### src/rtl/dense_layer_mac.sv
// Fully-connected layer stage: one shared signed multiplier walks every weight,
// accumulating each neuron in turn, then adds bias, applies ReLU and saturates.
module dense_layer_mac #(
  parameter int IN_SIZE  = 8,
  parameter int OUT_SIZE = 8,
  parameter int W        = 8,
  parameter int FRAC     = 4,
  parameter int ACC_W    = 24
) (
  input  logic                         clk,
  input  logic                         rst,
  input  logic                         start,
  input  logic [IN_SIZE*W-1:0]          x_in,
  input  logic [IN_SIZE*OUT_SIZE*W-1:0] weights_in,
  input  logic                         weights_valid,
  input  logic [OUT_SIZE*W-1:0]         bias_in,
  input  logic                         bias_valid,
  output logic [OUT_SIZE*W-1:0]         data_out,
  output logic                         busy,
  output logic                         done
);

  localparam int IW = (IN_SIZE > 1) ? $clog2(IN_SIZE) : 1;
  localparam int OW = (OUT_SIZE > 1) ? $clog2(OUT_SIZE) : 1;
  localparam int WI = (IN_SIZE * OUT_SIZE > 1) ? $clog2(IN_SIZE * OUT_SIZE) : 1;
  localparam logic [IW-1:0] I_LAST = IW'(IN_SIZE - 1);
  localparam logic [OW-1:0] O_LAST = OW'(OUT_SIZE - 1);
  localparam logic signed [ACC_W-1:0] Y_MAX = ACC_W'((1 << (W - 1)) - 1);
  localparam logic [W-1:0] Y_MAX_W = W'((1 << (W - 1)) - 1);

  typedef enum logic [2:0] {
    S_IDLE, S_WAIT, S_LOAD, S_MAC, S_WRITE, S_DONE
  } state_t;

  state_t                   state_q, state_d;
  logic [IN_SIZE*W-1:0]     x_q, x_d;
  logic [IW-1:0]            i_q, i_d;
  logic [OW-1:0]            o_q, o_d;
  logic signed [ACC_W-1:0]  acc_q, acc_d;
  logic [W-1:0]             y_q [OUT_SIZE];
  logic [W-1:0]             y_d [OUT_SIZE];

  logic signed [W-1:0]      x_arr [IN_SIZE];
  logic signed [W-1:0]      w_arr [IN_SIZE*OUT_SIZE];
  logic signed [W-1:0]      b_arr [OUT_SIZE];

  genvar gi;
  generate
    for (gi = 0; gi < IN_SIZE; gi++) begin : g_x
      assign x_arr[gi] = x_q[gi*W +: W];
    end
    for (gi = 0; gi < IN_SIZE * OUT_SIZE; gi++) begin : g_w
      assign w_arr[gi] = weights_in[gi*W +: W];
    end
    for (gi = 0; gi < OUT_SIZE; gi++) begin : g_b
      assign b_arr[gi]           = bias_in[gi*W +: W];
      assign data_out[gi*W +: W] = y_q[gi];
    end
  endgenerate

  logic [WI-1:0]           w_idx;
  logic signed [W-1:0]     x_sel, w_sel, b_sel;
  logic signed [2*W-1:0]   prod;
  logic signed [ACC_W-1:0] prod_ext, bias_ext, r;

  assign w_idx    = WI'(o_q) * WI'(IN_SIZE) + WI'(i_q);
  assign x_sel    = x_arr[i_q];
  assign w_sel    = w_arr[w_idx];
  assign b_sel    = b_arr[o_q];
  assign prod     = x_sel * w_sel;
  assign prod_ext = {{(ACC_W-2*W){prod[2*W-1]}}, prod};
  // Bias is moved onto the product's 2*FRAC fractional grid before accumulation.
  assign bias_ext = {{(ACC_W-W){b_sel[W-1]}}, b_sel} << FRAC;
  assign r        = acc_q >>> FRAC;

  always_comb begin
    state_d = state_q;
    case (state_q)
      S_IDLE:  if (start) state_d = S_WAIT;
      S_WAIT:  if (weights_valid && bias_valid) state_d = S_LOAD;
      S_LOAD:  state_d = S_MAC;
      S_MAC:   if (i_q == I_LAST) state_d = S_WRITE;
      S_WRITE: state_d = (o_q == O_LAST) ? S_DONE : S_LOAD;
      S_DONE:  if (start) state_d = S_WAIT;
      default: state_d = S_IDLE;
    endcase
  end

  always_comb begin
    x_d   = x_q;
    i_d   = i_q;
    o_d   = o_q;
    acc_d = acc_q;
    y_d   = y_q;
    case (state_q)
      S_IDLE, S_DONE: if (start) x_d = x_in;
      S_WAIT:  o_d = '0;
      S_LOAD: begin
        acc_d = bias_ext;
        i_d   = '0;
      end
      S_MAC: begin
        acc_d = acc_q + prod_ext;
        i_d   = i_q + IW'(1);
      end
      S_WRITE: begin
        if (r[ACC_W-1])      y_d[o_q] = '0;
        else if (r > Y_MAX)  y_d[o_q] = Y_MAX_W;
        else                 y_d[o_q] = r[W-1:0];
        if (o_q != O_LAST) o_d = o_q + OW'(1);
      end
      default: ;
    endcase
  end

  always_comb begin
    busy = 1'b1;
    done = 1'b0;
    case (state_q)
      S_IDLE: busy = 1'b0;
      S_DONE: begin
        busy = 1'b0;
        done = 1'b1;
      end
      default: ;
    endcase
  end

  always_ff @(posedge clk) begin
    if (rst) begin
      state_q <= S_IDLE;
      x_q     <= '0;
      i_q     <= '0;
      o_q     <= '0;
      acc_q   <= '0;
      for (int k = 0; k < OUT_SIZE; k++) y_q[k] <= '0;
    end else begin
      state_q <= state_d;
      x_q     <= x_d;
      i_q     <= i_d;
      o_q     <= o_d;
      acc_q   <= acc_d;
      for (int k = 0; k < OUT_SIZE; k++) y_q[k] <= y_d[k];
    end
  end

endmodule

### config.mk
export PLATFORM = asap7
export DESIGN_NAME = dense_layer_mac
export DESIGN_NICKNAME = d
export VERILOG_FILES = /design/src/rtl/dense_layer_mac.sv
export SDC_FILE = /design/constraint.sdc
export NUM_CORES = 1
export LEC_CHECK = 0
export BUFFER_PORTS_ARGS = -buffer_cell BUFx2_ASAP7_75t_R
export CORE_MARGIN = 1
export CORE_UTILIZATION = 55
export CORNER = TC
export DETAILED_ROUTE_END_ITERATION = 12
export GPL_ROUTABILITY_DRIVEN = 0
export MAX_ROUTING_LAYER = M5
export PLACE_DENSITY_LB_ADDON = 0.25
export SETUP_SLACK_MARGIN = 40.0
export SYNTH_ARGS = -nofsm -noshare
export SYNTH_HDL_FRONTEND = slang
export SYNTH_SLANG_ARGS = --single-unit
### constraint.sdc
# times in ps, capacitances in fF
create_clock -name clk -period 2220 [get_ports clk]
set_input_delay 333 -clock clk [delete_from_list [all_inputs] [get_ports clk]]
set_output_delay 333 -clock clk [all_outputs]
set_load 1 [all_outputs]
### Yosys cells after proc, flatten, opt, wreduce, memory -nomap -nowiden

Index checks and enable logic that the tools add are counted.

* bits in registers: 161
* input port bits: 645

* bitwise operators: 8
* $mul: 1
* mux-type cells: 25
* reductions and logical operators: 9
* equality and inequality tests: 12
* $add $sub $neg: 4
* order comparisons: 5

Operators by type and width (number)
* 2-to-1 mux 64 bit: 2
* AND 64 bit: 1
* bitwise mux 64 bit: 1
* inverter 64 bit: 1
* 2-to-1 mux 8 bit: 7
* OR 56 bit: 1
* binary-select mux 8 bit (select 3 bit): 2
* binary-select mux 8 bit (select 6 bit): 1
* case mux 24 bit (2 select lines): 1
* adder 24 x 16 -> 24 bit: 1
* demux 8 bit (select 3 bit): 1
* > comparator 20 x 8 -> 1 bit, second input constant: 1
* multiplier 8 x 8 -> 16 bit: 1
* 2-to-1 mux 3 bit: 5
* case mux 3 bit (5 select lines): 1
* equality test 3 bit, second input constant: 4
* case mux 3 bit (2 select lines): 2
* AND 8 bit: 1
* greater-or-equal comparator 4 bit, second input constant: 2
* inverter 3 -> 4 bit: 2
* inverter 8 bit: 1
* greater-or-equal comparator 7 bit, second input constant: 1
* inverter 6 -> 7 bit: 1
* adder 3 x 1 -> 3 bit, second input constant: 2
* other kinds (14): 21

### Logic depth before layout (Yosys ltp)

Gate-level depths: netlist of the first run.

* depth in word-level cells: 9
* depth in mapped cells: 41
* depth with buffers taken out: 32

### Worst setup path after synthesis of the first run

OpenSTA, ideal clock, no wires.

* kind: in2reg
* from: input weights_in[279]
* to: register acc_q[20]
* stages: 30
* path buffers: 1
* setup slack: 912.2 ps
* data required time: 2199.7 ps
* arrival: 1287.5 ps
* path through: OR2x2 > OA211x2 > AOI211x1 > OA33x2 > AND4x1 > AO21x1 > BUFx2 > NOR2x1 > FAx1 > INVx1 > FAx1 > INVx1 > FAx1 > INVx1 > FAx1 > FAx1 > FAx1 > MAJx2 > OA22x2 > OA21x2 > OA21x2 > OAI22x1 > AOI21x1 > MAJx2 > OR3x1 > AO31x2 > MAJx2 > MAJx2 > XNOR2x2 > AO22x1

* word-level cells in the longest chain between the ends: 6

Ends and longest elaborated chain
* from (decl): line 14 `input logic [IN_SIZE*OUT_SIZE*W-1:0] weights_in,`
* binary-select mux 8 bit (select 6 bit): line 68 `assign w_sel = w_arr[w_idx];`
* 2-to-1 mux 8 bit (implied by the code) (2 in series): line 68
* multiplier 8 x 8 -> 16 bit: line 70 `assign prod = x_sel * w_sel;`
* adder 24 x 16 -> 24 bit: line 103 `acc_d = acc_q + prod_ext;`
* case mux 24 bit (2 select lines): line 95 `case (state_q)`
* to (signal assigned): line 135 `acc_q <= '0;`
* to (signal assigned): line 142 `acc_q <= acc_d;`
* to (decl): line 39 `logic signed [ACC_W-1:0] acc_q, acc_d;`

Every way passes these cells. The select of a mux whose other input is x is not followed.
A chain may end at the register's enable or synchronous reset.

### Worst setup path after layout of the first run

* from: register i_q[0]
* to: register acc_q[20]

* word-level cells in the longest chain between the ends: 8
* elaborated cells on any way between the ends: 12
* those cells by class: add/sub (2); mul (1); mux (7); bitwise (2)

Ends and longest elaborated chain
* from (decl): line 37 `logic [IW-1:0] i_q, i_d;`
* from (signal assigned): line 140 `i_q <= i_d;`
* adder 6 x 3 -> 6 bit: line 66 `assign w_idx = WI'(o_q) * WI'(IN_SIZE) + WI'(i_q);`
* inverter 6 -> 7 bit (implied by the code): line 68
* binary-select mux 8 bit (select 6 bit): line 68
* 2-to-1 mux 8 bit (implied by the code) (2 in series): line 68
* multiplier 8 x 8 -> 16 bit *: line 70
* adder 24 x 16 -> 24 bit *: line 103
* case mux 24 bit (2 select lines) *: line 95

Mark *: on every way between the ends. The rest lies on a longest branch, timed or not. The select of a mux whose other input is x is not followed.

==> flow_summary.json, run 1 <==
{
  "outcome": "complete, no violations",
  "max_freq_mhz": 692,
  "dr.pass1.iters": 5,
  "die-height_um": 24.2,
  "drc": 0,
  "overall_via_count_from_detail_route": 25500,
  "yosys.cell_types.count": 44,
  "synth.ff_latch_count": 161,
  "critical_path.max_fanout": 105,
  "criticalPathCategory": "flip-flop to flip-flop",
  "leakagePower_nw": 293,
  "dieWidth_um": 24.2,
  "worst_hold_path_type": "flip-flop to flip-flop",
  "avgRoutedWirePerCell_um": 2.89,
  "global_route.usage.total_pct": 23.9,
  "holdBufCountCts": 0,
  "dpl.cell_count": 3170,
  "dominantRegCellSynth": "DFFHQNx1_ASAP7_75t_R",
  "layout.cells.most_common": "BUFx2_ASAP7_75t_R",
  "ant_nets": 0,
  "fin_cells": 3203,
  "avgViaCountPerCell": 7.96,
  "antennaDiodeCount": 0,
  "area_delta_synth_final_pct": 19.6,
  "overflow": 0,
  "final.period_utilization_pct": 65.1,
  "worst_path_max_delay_cell": "OA211x2_ASAP7_75t_R",
  "power.ir.vdd_worst_v": 0.00450,
  "crit_top_cell": "FAx1_ASAP7_75t_R",
  "floorplan.io_pins": 711,
  "dp_hpwl_um": 7280,
  "clk_pin_slew_ps": 14,
  "netlist_top_cells_area": "DFFHQNx1_ASAP7_75t_R (17%), OA211x2_ASAP7_75t_R (13%), NAND2x1_ASAP7_75t_R (9.7%)",
  "place.port_buffers": 710,
  "timing.critical_path.slowest_cell_delay_ps": 109,
  "yosysSeqAreaShare_pct": 17.4,
  "postLayoutCoreUtil_pct": 66.8,
  "numClockSinks": 161,
  "rows": 81,
  "clock_path_buffers": 2,
  "postRouteWirelength_um": 9250,
  "cts_htree_levels": 4,
  "postCtsSetupRepairBufs": 0,
  "grt_pass1_wl_um": 13400,
  "synth-warning-count": 1,
  "critical_path_required_ps": 2283,
  "layout-drive-gt1-share_pct": 49.6,
  "synth_top_cell_by_area": "DFFHQNx1_ASAP7_75t_R",
  "cts_tree": "built",
  "die-area_um2": 584,
  "max_slew_margin_pct": 0.897,
  "commonest_non_fill_non_tap_cells_in_the_layout": "BUFx2_ASAP7_75t_R (711), INVx1_ASAP7_75t_R (393), NAND2x1_ASAP7_75t_R (299)",
  "synth_fp_nets": 3190,
  "maxCapViolations": 0,
  "placeableCoreArea_um2": 484,
  "post_cts_resize_count": 0,
  "finalSetupTns_ps": 0,
  "finalHoldViolations": 0,
  "finish.net_count": 3743,
  "cts_inserted_buffers": 17,
  "insertion_delay_ps": 81,
  "synth-async-reset-ratio_pct": 0,
  "finalMaxSlewViolations": 0,
  "worst_slew_pin_slew_ps": 317,
  "cp.arrival_ps": 1508,
  "setup.worst_path.end_class": "flip-flop",
  "dr.first_iter.drc_count": 687,
  "synth_largest_type_area_fraction_pct": 17.4,
  "fin_worst_skew_ps": 8.53,
  "power-per-cell-area_mw_per_mm2": 4060,
  "setup_viol": 0,
  "finalCriticalPeriod_ps": 1446,
  "grt_start_max_net_pins": 189,
  "initial_utilization_pct": 55.9,
  "synth.cell_area_um2": 270,
  "rsz0062_at_grt": "no",
  "synth.avg_cell_area_um2": 0.109,
  "crit_path_start_kind": "flip-flop",
  "grt_pass1_vias": 23800,
  "syn-instance-count": 2475,
  "ctsRootBufferMaster": "BUFx8_ASAP7_75t_R"
}
-- final timing paths --
path / startpoint / end / slack (ps) / depth (start not counted)
worst max-delay path: i_q[0] / acc_q[20] / 774 / 30
worst min-delay path: data_out[15] / data_out[15] / 56 / 1
worst max register to register: i_q[0] / acc_q[20] / 774 / 30
worst min register to register: data_out[15] / data_out[15] / 56 / 1
-- Yosys cell counts, drive strengths merged (28+ instances only) --
| master | n |
|---|---|
| BUF | 195 |
| OR3 | 76 |
| AND2 | 130 |
| AOI211 | 65 |
| NAND2 | 299 |
| NOR2 | 54 |
| XOR2 | 28 |
| OAI21 | 41 |
| FA | 70 |
| AND3 | 39 |
| INV | 397 |
| OA21 | 104 |
| DFFHQN | 161 |
| OR2 | 65 |
| AO21 | 216 |
| AOI21 | 32 |
| XNOR2 | 64 |
| OA211 | 296 |
-- per-stage QoR --
| stage | worst slack (ps) | cell area (µm²) | power (mW) | hold WS [ps] |
|---|---|---|---|---|
| after floorplan | 912 | 270 | 1.09 | 52.5 |
| after global placement | 827 | 314 | 1.17 | 54.1 |
| after detailed placement | 812 | 314 | 1.19 | 55.7 |
| after CTS | 846 | 323 | 1.30 | 55.7 |
| after global routing | 764 | 324 | 1.35 | 56.6 |
| final | 774 | 324 | 1.31 | 56.1 |
-- report_power, final --
| part | internal (mW) | switching (mW) |
|---|---|---|
| sequential | 0.127 | 0.0181 |
| combinational | 0.518 | 0.537 |
| clock | 0.0689 | 0.0442 |
-- sequential cells by signal (all words and copies together), names as in the netlist --
signal	flops
data_out	64
o_q	3
i_q	3
x_q	64
state_q	3
acc_q	24
-- layer usage --
metal	global-route usage [%]	vias to the layer above	wire length [µm]
M4	9.10	567	1380
M2	37.1	13300	2890
M5	8.18	0	749
M6	-	0	0
M3	35.9	2271	4230
M1	-	9381	-
M7	-	-	0
-- cells by family after synthesis --
group           after synthesis  share of synthesized area, %
flops                       161                          17.4
simple gates                698                          22.8
buf+inv                     592                          12.0
compound gates              843                          36.1
xor+xnor                     92                          5.46
fa+ha+maj                    89                          6.20
-- area by class of cell --
| type | count | area (µm²) |
|---|---|---|
| fill | 2676 | 161 |
| timing repair buffer | 729 | 54.1 |
| sequential | 161 | 47.0 |
| inverter | 397 | 17.5 |
| clock inverter | 11 | 2.65 |
| tap | 162 | 4.72 |
| clock buffer | 21 | 6.69 |
| multi-input combinational | 1722 | 191 |
-- critical path, delay by kind of cell, from the launching register on --
family,cells,cell delay (ps)
compound gates,10,374
xor+xnor,1,30
fa+ha+maj,10,501
buf+inv,5,191
flops,1,107
simple gates,4,120
(Power assumes the default switching activity.)
==> inputs of run 2 (changes only) <==
Settings changed: CORE_UTILIZATION 55 to 48.
Clock period 2220 ps to 1240 ps, I/O delays scaled along.
==> run 2 against run 1 <==
  * Count of clock-buffer cells in the layout is 3 higher
  * Clock power is 81% higher
  * Global-route usage is 2.1 points lower
  * Worst hold slack worse by 0.61 ps
  * Core utilization is 7.8 points lower
  * Largest power group unchanged
==> flow_summary.json, run 2 (synthesized netlist as in run 1, its figures left out) <==
{
  "setup.reg_to_reg.worst_slack_ps": 60,
  "clock_path_buffers": 2,
  "hold_path_depth": 1,
  "post-layout-total-power_mw": 2.40,
  "postRouteWirelength_um": 9680,
  "ctsRootBufferMaster": "BUFx8_ASAP7_75t_R",
  "grt_pass1_wl_um": 13900,
  "place_worst_setup_slack_ps": 4.00,
  "worst_path_max_delay_cell": "DFFHQNx3_ASAP7_75t_R",
  "layout-drive-gt1-share_pct": 50.3,
  "critical-path-top-delay-family": "adder cells",
  "holdBufCountCts": 0,
  "drc": 0,
  "ant_nets": 0,
  "maxCapViolations": 0,
  "overflow": 0,
  "avgViaCountPerCell": 7.88,
  "crit_cells": 30,
  "fin_worst_skew_ps": 11.9,
  "dieWidth_um": 25.7,
  "hold_slack_ps": 55.5,
  "finalMaxSlewViolations": 0,
  "final.period_utilization_pct": 95.1,
  "die-height_um": 25.7,
  "cp.arrival_ps": 1249,
  "die-area_um2": 662,
  "criticalPathCategory": "flip-flop to flip-flop",
  "dp_hpwl_um": 7680,
  "numClockSinks": 161,
  "worst_hold_path_type": "flip-flop to flip-flop",
  "reg2regPathDepth": 30,
  "finalCriticalPeriod_ps": 1180,
  "fill_cells": 3046,
  "timing.critical_path.slowest_cell_delay_ps": 91,
  "cts_tree": "built",
  "dr.pass1.iters": 6,
  "crit_top_cell": "FAx1_ASAP7_75t_R",
  "overall_via_count_from_detail_route": 25700,
  "critical_path.max_fanout": 83,
  "rows": 87,
  "power-per-cell-area_mw_per_mm2": 7300,
  "placeableCoreArea_um2": 557,
  "worst_slew_pin_slew_ps": 243,
  "dr.first_iter.drc_count": 726,
  "insertion_delay_ps": 85,
  "setup.worst_path.end_class": "flip-flop",
  "initial_utilization_pct": 48.6,
  "rsz0062_at_grt": "no",
  "antennaDiodeCount": 0,
  "finalSetupTns_ps": 0,
  "final_worst_setup_slack_ps": 60.4,
  "grt_pass1_vias": 24000,
  "grt_start_max_net_pins": 183,
  "cts_inserted_buffers": 17,
  "finalHoldViolations": 0,
  "finish.net_count": 3787,
  "max_freq_mhz": 848,
  "global_route.usage.total_pct": 21.8,
  "power.ir.vdd_worst_v": 0.00583,
  "floorplan.io_pins": 711,
  "outcome": "complete, no violations",
  "clk_pin_slew_ps": 15,
  "max_slew_margin_pct": 24.1,
  "crit_path_start_kind": "flip-flop",
  "critical_path_buf_inv_count": 5,
  "critical_path_required_ps": 1310,
  "commonest_non_fill_non_tap_cells_in_the_layout": "BUFx2_ASAP7_75t_R (711), INVx1_ASAP7_75t_R (393), NAND2x1_ASAP7_75t_R (298)",
  "layout.cells.most_common": "BUFx2_ASAP7_75t_R",
  "cts_htree_levels": 4,
  "leakagePower_nw": 307,
  "place.port_buffers": 710,
  "setup_viol": 0,
  "area_delta_synth_final_pct": 21.5,
  "avgRoutedWirePerCell_um": 2.97
}
==> run 2: changes by cell type in the layout (fill, tap and decap cells not counted), moves of 2 or more <==
| cell | before | now |
|---|---|---|
| BUFx6f_ASAP7_75t_R | 3 | 13 |
| BUFx24_ASAP7_75t_R | 4 | 6 |
| BUFx10_ASAP7_75t_R | 1 | 3 |
| INVx3_ASAP7_75t_R | 0 | 6 |
| INVx6_ASAP7_75t_R | 3 | 0 |
| CKINVDCx5p33_ASAP7_75t_R | 2 | 0 |
| BUFx16f_ASAP7_75t_R | 16 | 19 |
| CKINVDCx6p67_ASAP7_75t_R | 3 | 0 |
| BUFx3_ASAP7_75t_R | 14 | 41 |
| INVx8_ASAP7_75t_R | 2 | 0 |
| INVx5_ASAP7_75t_R | 1 | 3 |
==> run 2: final timing paths <==
path	start	endpoint
setup reg to reg	i_q[1]	acc_q[22]
hold / removal	data_out[15]	data_out[15]
hold reg to reg	data_out[15]	data_out[15]
setup / recovery	i_q[1]	acc_q[22]
==> run 2: final cells by class <==
| cell class | instances | area [µm²] | area share, % |
|---|---|---|---|
| multi-input cells | 1724 | 191 | 58.2 |
| well taps | 174 | 5.07 | 1.54 |
| clock buffers | 24 | 7.54 | 2.29 |
| clock inverters | 8 | 0.642 | 0.195 |
| repair buffers | 771 | 59.5 | 18.1 |
| flip-flops and latches | 161 | 47.0 | 14.3 |
| inverters | 397 | 17.5 | 5.31 |
==> run 2: where the power goes <==
part           leakage (nW)  total [mW]  internal (mW)  switching [mW]
clock                  12.7       0.204          0.133          0.0705
sequential             36.0       0.258          0.227          0.0312
combinational           258        1.94          0.965           0.970
==> run 2: worst register-to-register path: cells and delay by family, from the launching register on <==
kind / cells / stage delay (ps)
flops: 1 / 90
buf+inv: 5 / 134
compound gates: 10 / 375
fa+ha+maj: 10 / 405
simple gates: 5 / 161
==> run 2: timing repair <==
item                                    4_1_cts  5_1_grt
setup buffers                                 4       11
endpoints found under the setup margin        5        8
gates cloned                                  0        5
pin swaps                                     4       13
resized for setup                             1       10
==> run 2: metal layers <==
layer	track usage (%)	routed length, µm	vias to the layer above
M7	-	0	-
M6	-	0	0
M5	7.69	773	0
M4	7.00	1300	549
M3	33.3	4510	2171
M2	34.2	3100	13500
M1	-	-	9472
==> run 2: per-stage QoR <==
step / instances / cell area, µm² / utilization, %
3_5_place_dp: 3206 / 317 / 56.9
5_1_grt: 3259 / 329 / 59.0
4_1_cts: 3242 / 326 / 58.5
3_3_place_gp: 3206 / 317 / 56.9
2_1_floorplan: 2475 / 271 / -
6_report: 3259 / 329 / 59.0
==> inputs of run 3 (changes only) <==
Settings changed: ABC_AREA from default to 1, CORE_MARGIN 1 to default, CORE_UTILIZATION 48 to 49.
==> run 3 against run 2 <==
  * Count of clock-buffer cells in the layout decreased by 1
  * Sequential power fell by 11%
  * Register-to-register slack gained 16 ps
==> flow_summary.json, run 3 <==
{
  "worst_path_max_delay_cell": "DFFHQNx3_ASAP7_75t_R",
  "dp_hpwl_um": 7470,
  "power-per-cell-area_mw_per_mm2": 5710,
  "synth_largest_type_area_fraction_pct": 16.7,
  "clk_pin_slew_ps": 15,
  "cts_htree_levels": 4,
  "yosysSeqAreaShare_pct": 16.7,
  "synth_fp_nets": 3242,
  "cp.arrival_ps": 1223,
  "hold_slack_ps": 60.8,
  "finalHoldViolations": 0,
  "critical_path.max_fanout": 70,
  "clock_path_buffers": 2,
  "ctsRootBufferMaster": "BUFx8_ASAP7_75t_R",
  "worst_slew_pin_slew_ps": 295,
  "critical_path_required_ps": 1299,
  "max_slew_margin_pct": 7.85,
  "avgRoutedWirePerCell_um": 2.78,
  "synth.most_common_cell": "INVx1_ASAP7_75t_R",
  "overflow": 0,
  "dr.first_iter.drc_count": 560,
  "seqCellArea_um2": 47.0,
  "setup_viol": 0,
  "power.ir.vdd_worst_v": 0.00413,
  "synth.avg_cell_area_um2": 0.111,
  "timing.critical_path.to": "acc_q[21]",
  "fin_cells": 3316,
  "outcome": "complete, no violations",
  "setup.reg_to_reg.worst_slack_ps": 76,
  "postPlaceCellArea_um2": 326,
  "fill_cells": 3107,
  "die-height_um": 25.9,
  "netlist_top_cells_area": "DFFHQNx1_ASAP7_75t_R (17%), AOI21x1_ASAP7_75t_R (9.6%), OAI21x1_ASAP7_75t_R (9.1%)",
  "final_worst_setup_slack_ps": 75.9,
  "layout.cells.most_common": "BUFx2_ASAP7_75t_R",
  "ant_nets": 0,
  "antennaDiodeCount": 0,
  "global_route.usage.total_pct": 20.9,
  "regToRegEndpoint": "acc_q[21]",
  "reg2regPathDepth": 35,
  "place.port_buffers": 710,
  "dominantRegCellSynth": "DFFHQNx1_ASAP7_75t_R",
  "finalMaxSlewViolations": 0,
  "crit-reg2reg-launch": "i_q[0]",
  "commonest_non_fill_non_tap_cells_in_the_layout": "BUFx2_ASAP7_75t_R (712), INVx1_ASAP7_75t_R (345), NAND2x1_ASAP7_75t_R (280)",
  "timing.critical_path.slowest_cell_delay_ps": 85,
  "synth-warning-count": 1,
  "synth.cell_area_um2": 281,
  "leakagePower_nw": 312,
  "placeableCoreArea_um2": 567,
  "avgViaCountPerCell": 7.79,
  "grt_pass1_wl_um": 13600,
  "finalCriticalPeriod_ps": 1164,
  "worstHoldStart": "data_out[39]",
  "rows": 88,
  "finalSetupTns_ps": 0,
  "crit_cells": 35,
  "finish.net_count": 3842,
  "dr.pass1.iters": 4,
  "critical_path_buf_inv_count": 6,
  "insertion_delay_ps": 81,
  "fin_worst_skew_ps": 7.38,
  "synth_top_cell_by_area": "DFFHQNx1_ASAP7_75t_R",
  "worst_hold_path_type": "flip-flop to flip-flop",
  "numClockSinks": 161,
  "crit_path_start_kind": "flip-flop",
  "floorplan.io_pins": 711,
  "die-area_um2": 673,
  "syn-instance-count": 2527,
  "synth-async-reset-ratio_pct": 0,
  "max_freq_mhz": 859,
  "multiInputGateArea_um2": 203,
  "synth_top_cells_by_count": "INVx1_ASAP7_75t_R (348), NAND2x1_ASAP7_75t_R (285), AOI21x1_ASAP7_75t_R (230), OAI21x1_ASAP7_75t_R (219), AO21x1_ASAP7_75t_R (196)",
  "post_route_standard_cell_area_excluding_fillers_um2": 336,
  "critical-path-top-delay-family": "simple AND/OR/NAND/NOR gates",
  "layout-drive-gt1-share_pct": 41.2,
  "place_worst_setup_slack_ps": 38.5,
  "overall_via_count_from_detail_route": 25800,
  "area_delta_synth_final_pct": 19.5,
  "dpl.cell_count": 3267,
  "yosys.cell_types.count": 42,
  "synth.ff_latch_count": 161,
  "cts_tree": "built",
  "grt_start_max_net_pins": 129,
  "cts_inserted_buffers": 17,
  "initial_utilization_pct": 49.5,
  "dieWidth_um": 25.9,
  "setup.worst_path.end_class": "flip-flop",
  "crit_path_start": "i_q[0]",
  "criticalPathCategory": "flip-flop to flip-flop",
  "postRouteWirelength_um": 9230,
  "final.period_utilization_pct": 93.9,
  "rsz0062_at_grt": "no",
  "maxCapViolations": 0,
  "drc": 0,
  "grt_pass1_vias": 24500
}
## run 3: worst min-delay path by stage
stage,end,slack [ps],cells past startpoint
2_1_floorplan,data_out[39],62,2
5_1_grt,data_out[39],64,2
3_3_place_gp,data_out[39],61,2
6_report,data_out[39],61,2
3_5_place_dp,data_out[39],60,2
4_1_cts,data_out[39],61,2
## run 3: routing by layer
metal | wire length (µm) | part of all wire [%] | global-route usage [%] | vias up
M3 | 4440 | 48 | 32.8 | 2013
M5 | 691 | 7.5 | 6.57 | 0
M6 | 0 | 0 | - | 0
M1 | - | - | - | 9571
M4 | 1100 | 12 | 6.17 | 525
M2 | 3000 | 32 | 33.0 | 13700
M7 | 0 | 0 | - | -
## run 3: worst min-delay path: cells and delay by family (launching register included)
| kind | cells | cell delay [ps] |
|---|---|---|
| DFF | 1 | 48 |
| and+or+nand+nor | 1 | 16 |
| buffers and inverters | 1 | 10 |
## run 3: cell type report
class / instances / area share [%]
clock buffers: 23 / 1.82
clock inverters: 9 / 0.317
inverters: 357 / 4.74
multi-input cells: 1827 / 60.4
flip-flops and latches: 161 / 14.0
well taps: 176 / 1.53
repair buffers: 762 / 17.1
repair inverters: 1 / 0.0261
## run 3: kinds of logic after synthesis
kind of cell / count (synthesis) / share of synthesized area [%]
AOI/OAI and AO/OA: 1039 / 42.3
adders and majority gates: 71 / 5.14
DFF: 161 / 16.7
xor gates and xnor gates: 60 / 3.43
buffers and inverters: 539 / 11.2
and+or+nand+nor: 657 / 21.2
## run 3: repair_timing
item | CTS | global route
cloned | 0 | 1
hold buffers | 0 | 0
hold endpoints to repair | 0 | 0
setup buffers | 1 | 14
pin swaps | 1 | 5
resized for setup | 0 | 11
setup endpoints to repair | 2 | 6
## run 3: stage by stage
step / utilization (%) / power, mW
finish: 59.2 / 1.92
global route: 59.2 / 1.99
CTS: 58.8 / 1.90
detailed placement: 57.5 / 1.72
global placement: 57.5 / 1.70
floorplan: - / 1.55
## run 3: where the power goes
part | total, mW | leakage [nW] | switching, mW | internal (mW)
logic | 1.51 | 266 | 0.877 | 0.633
clock network | 0.177 | 10.5 | 0.0709 | 0.106
registers | 0.230 | 36.1 | 0.0268 | 0.203
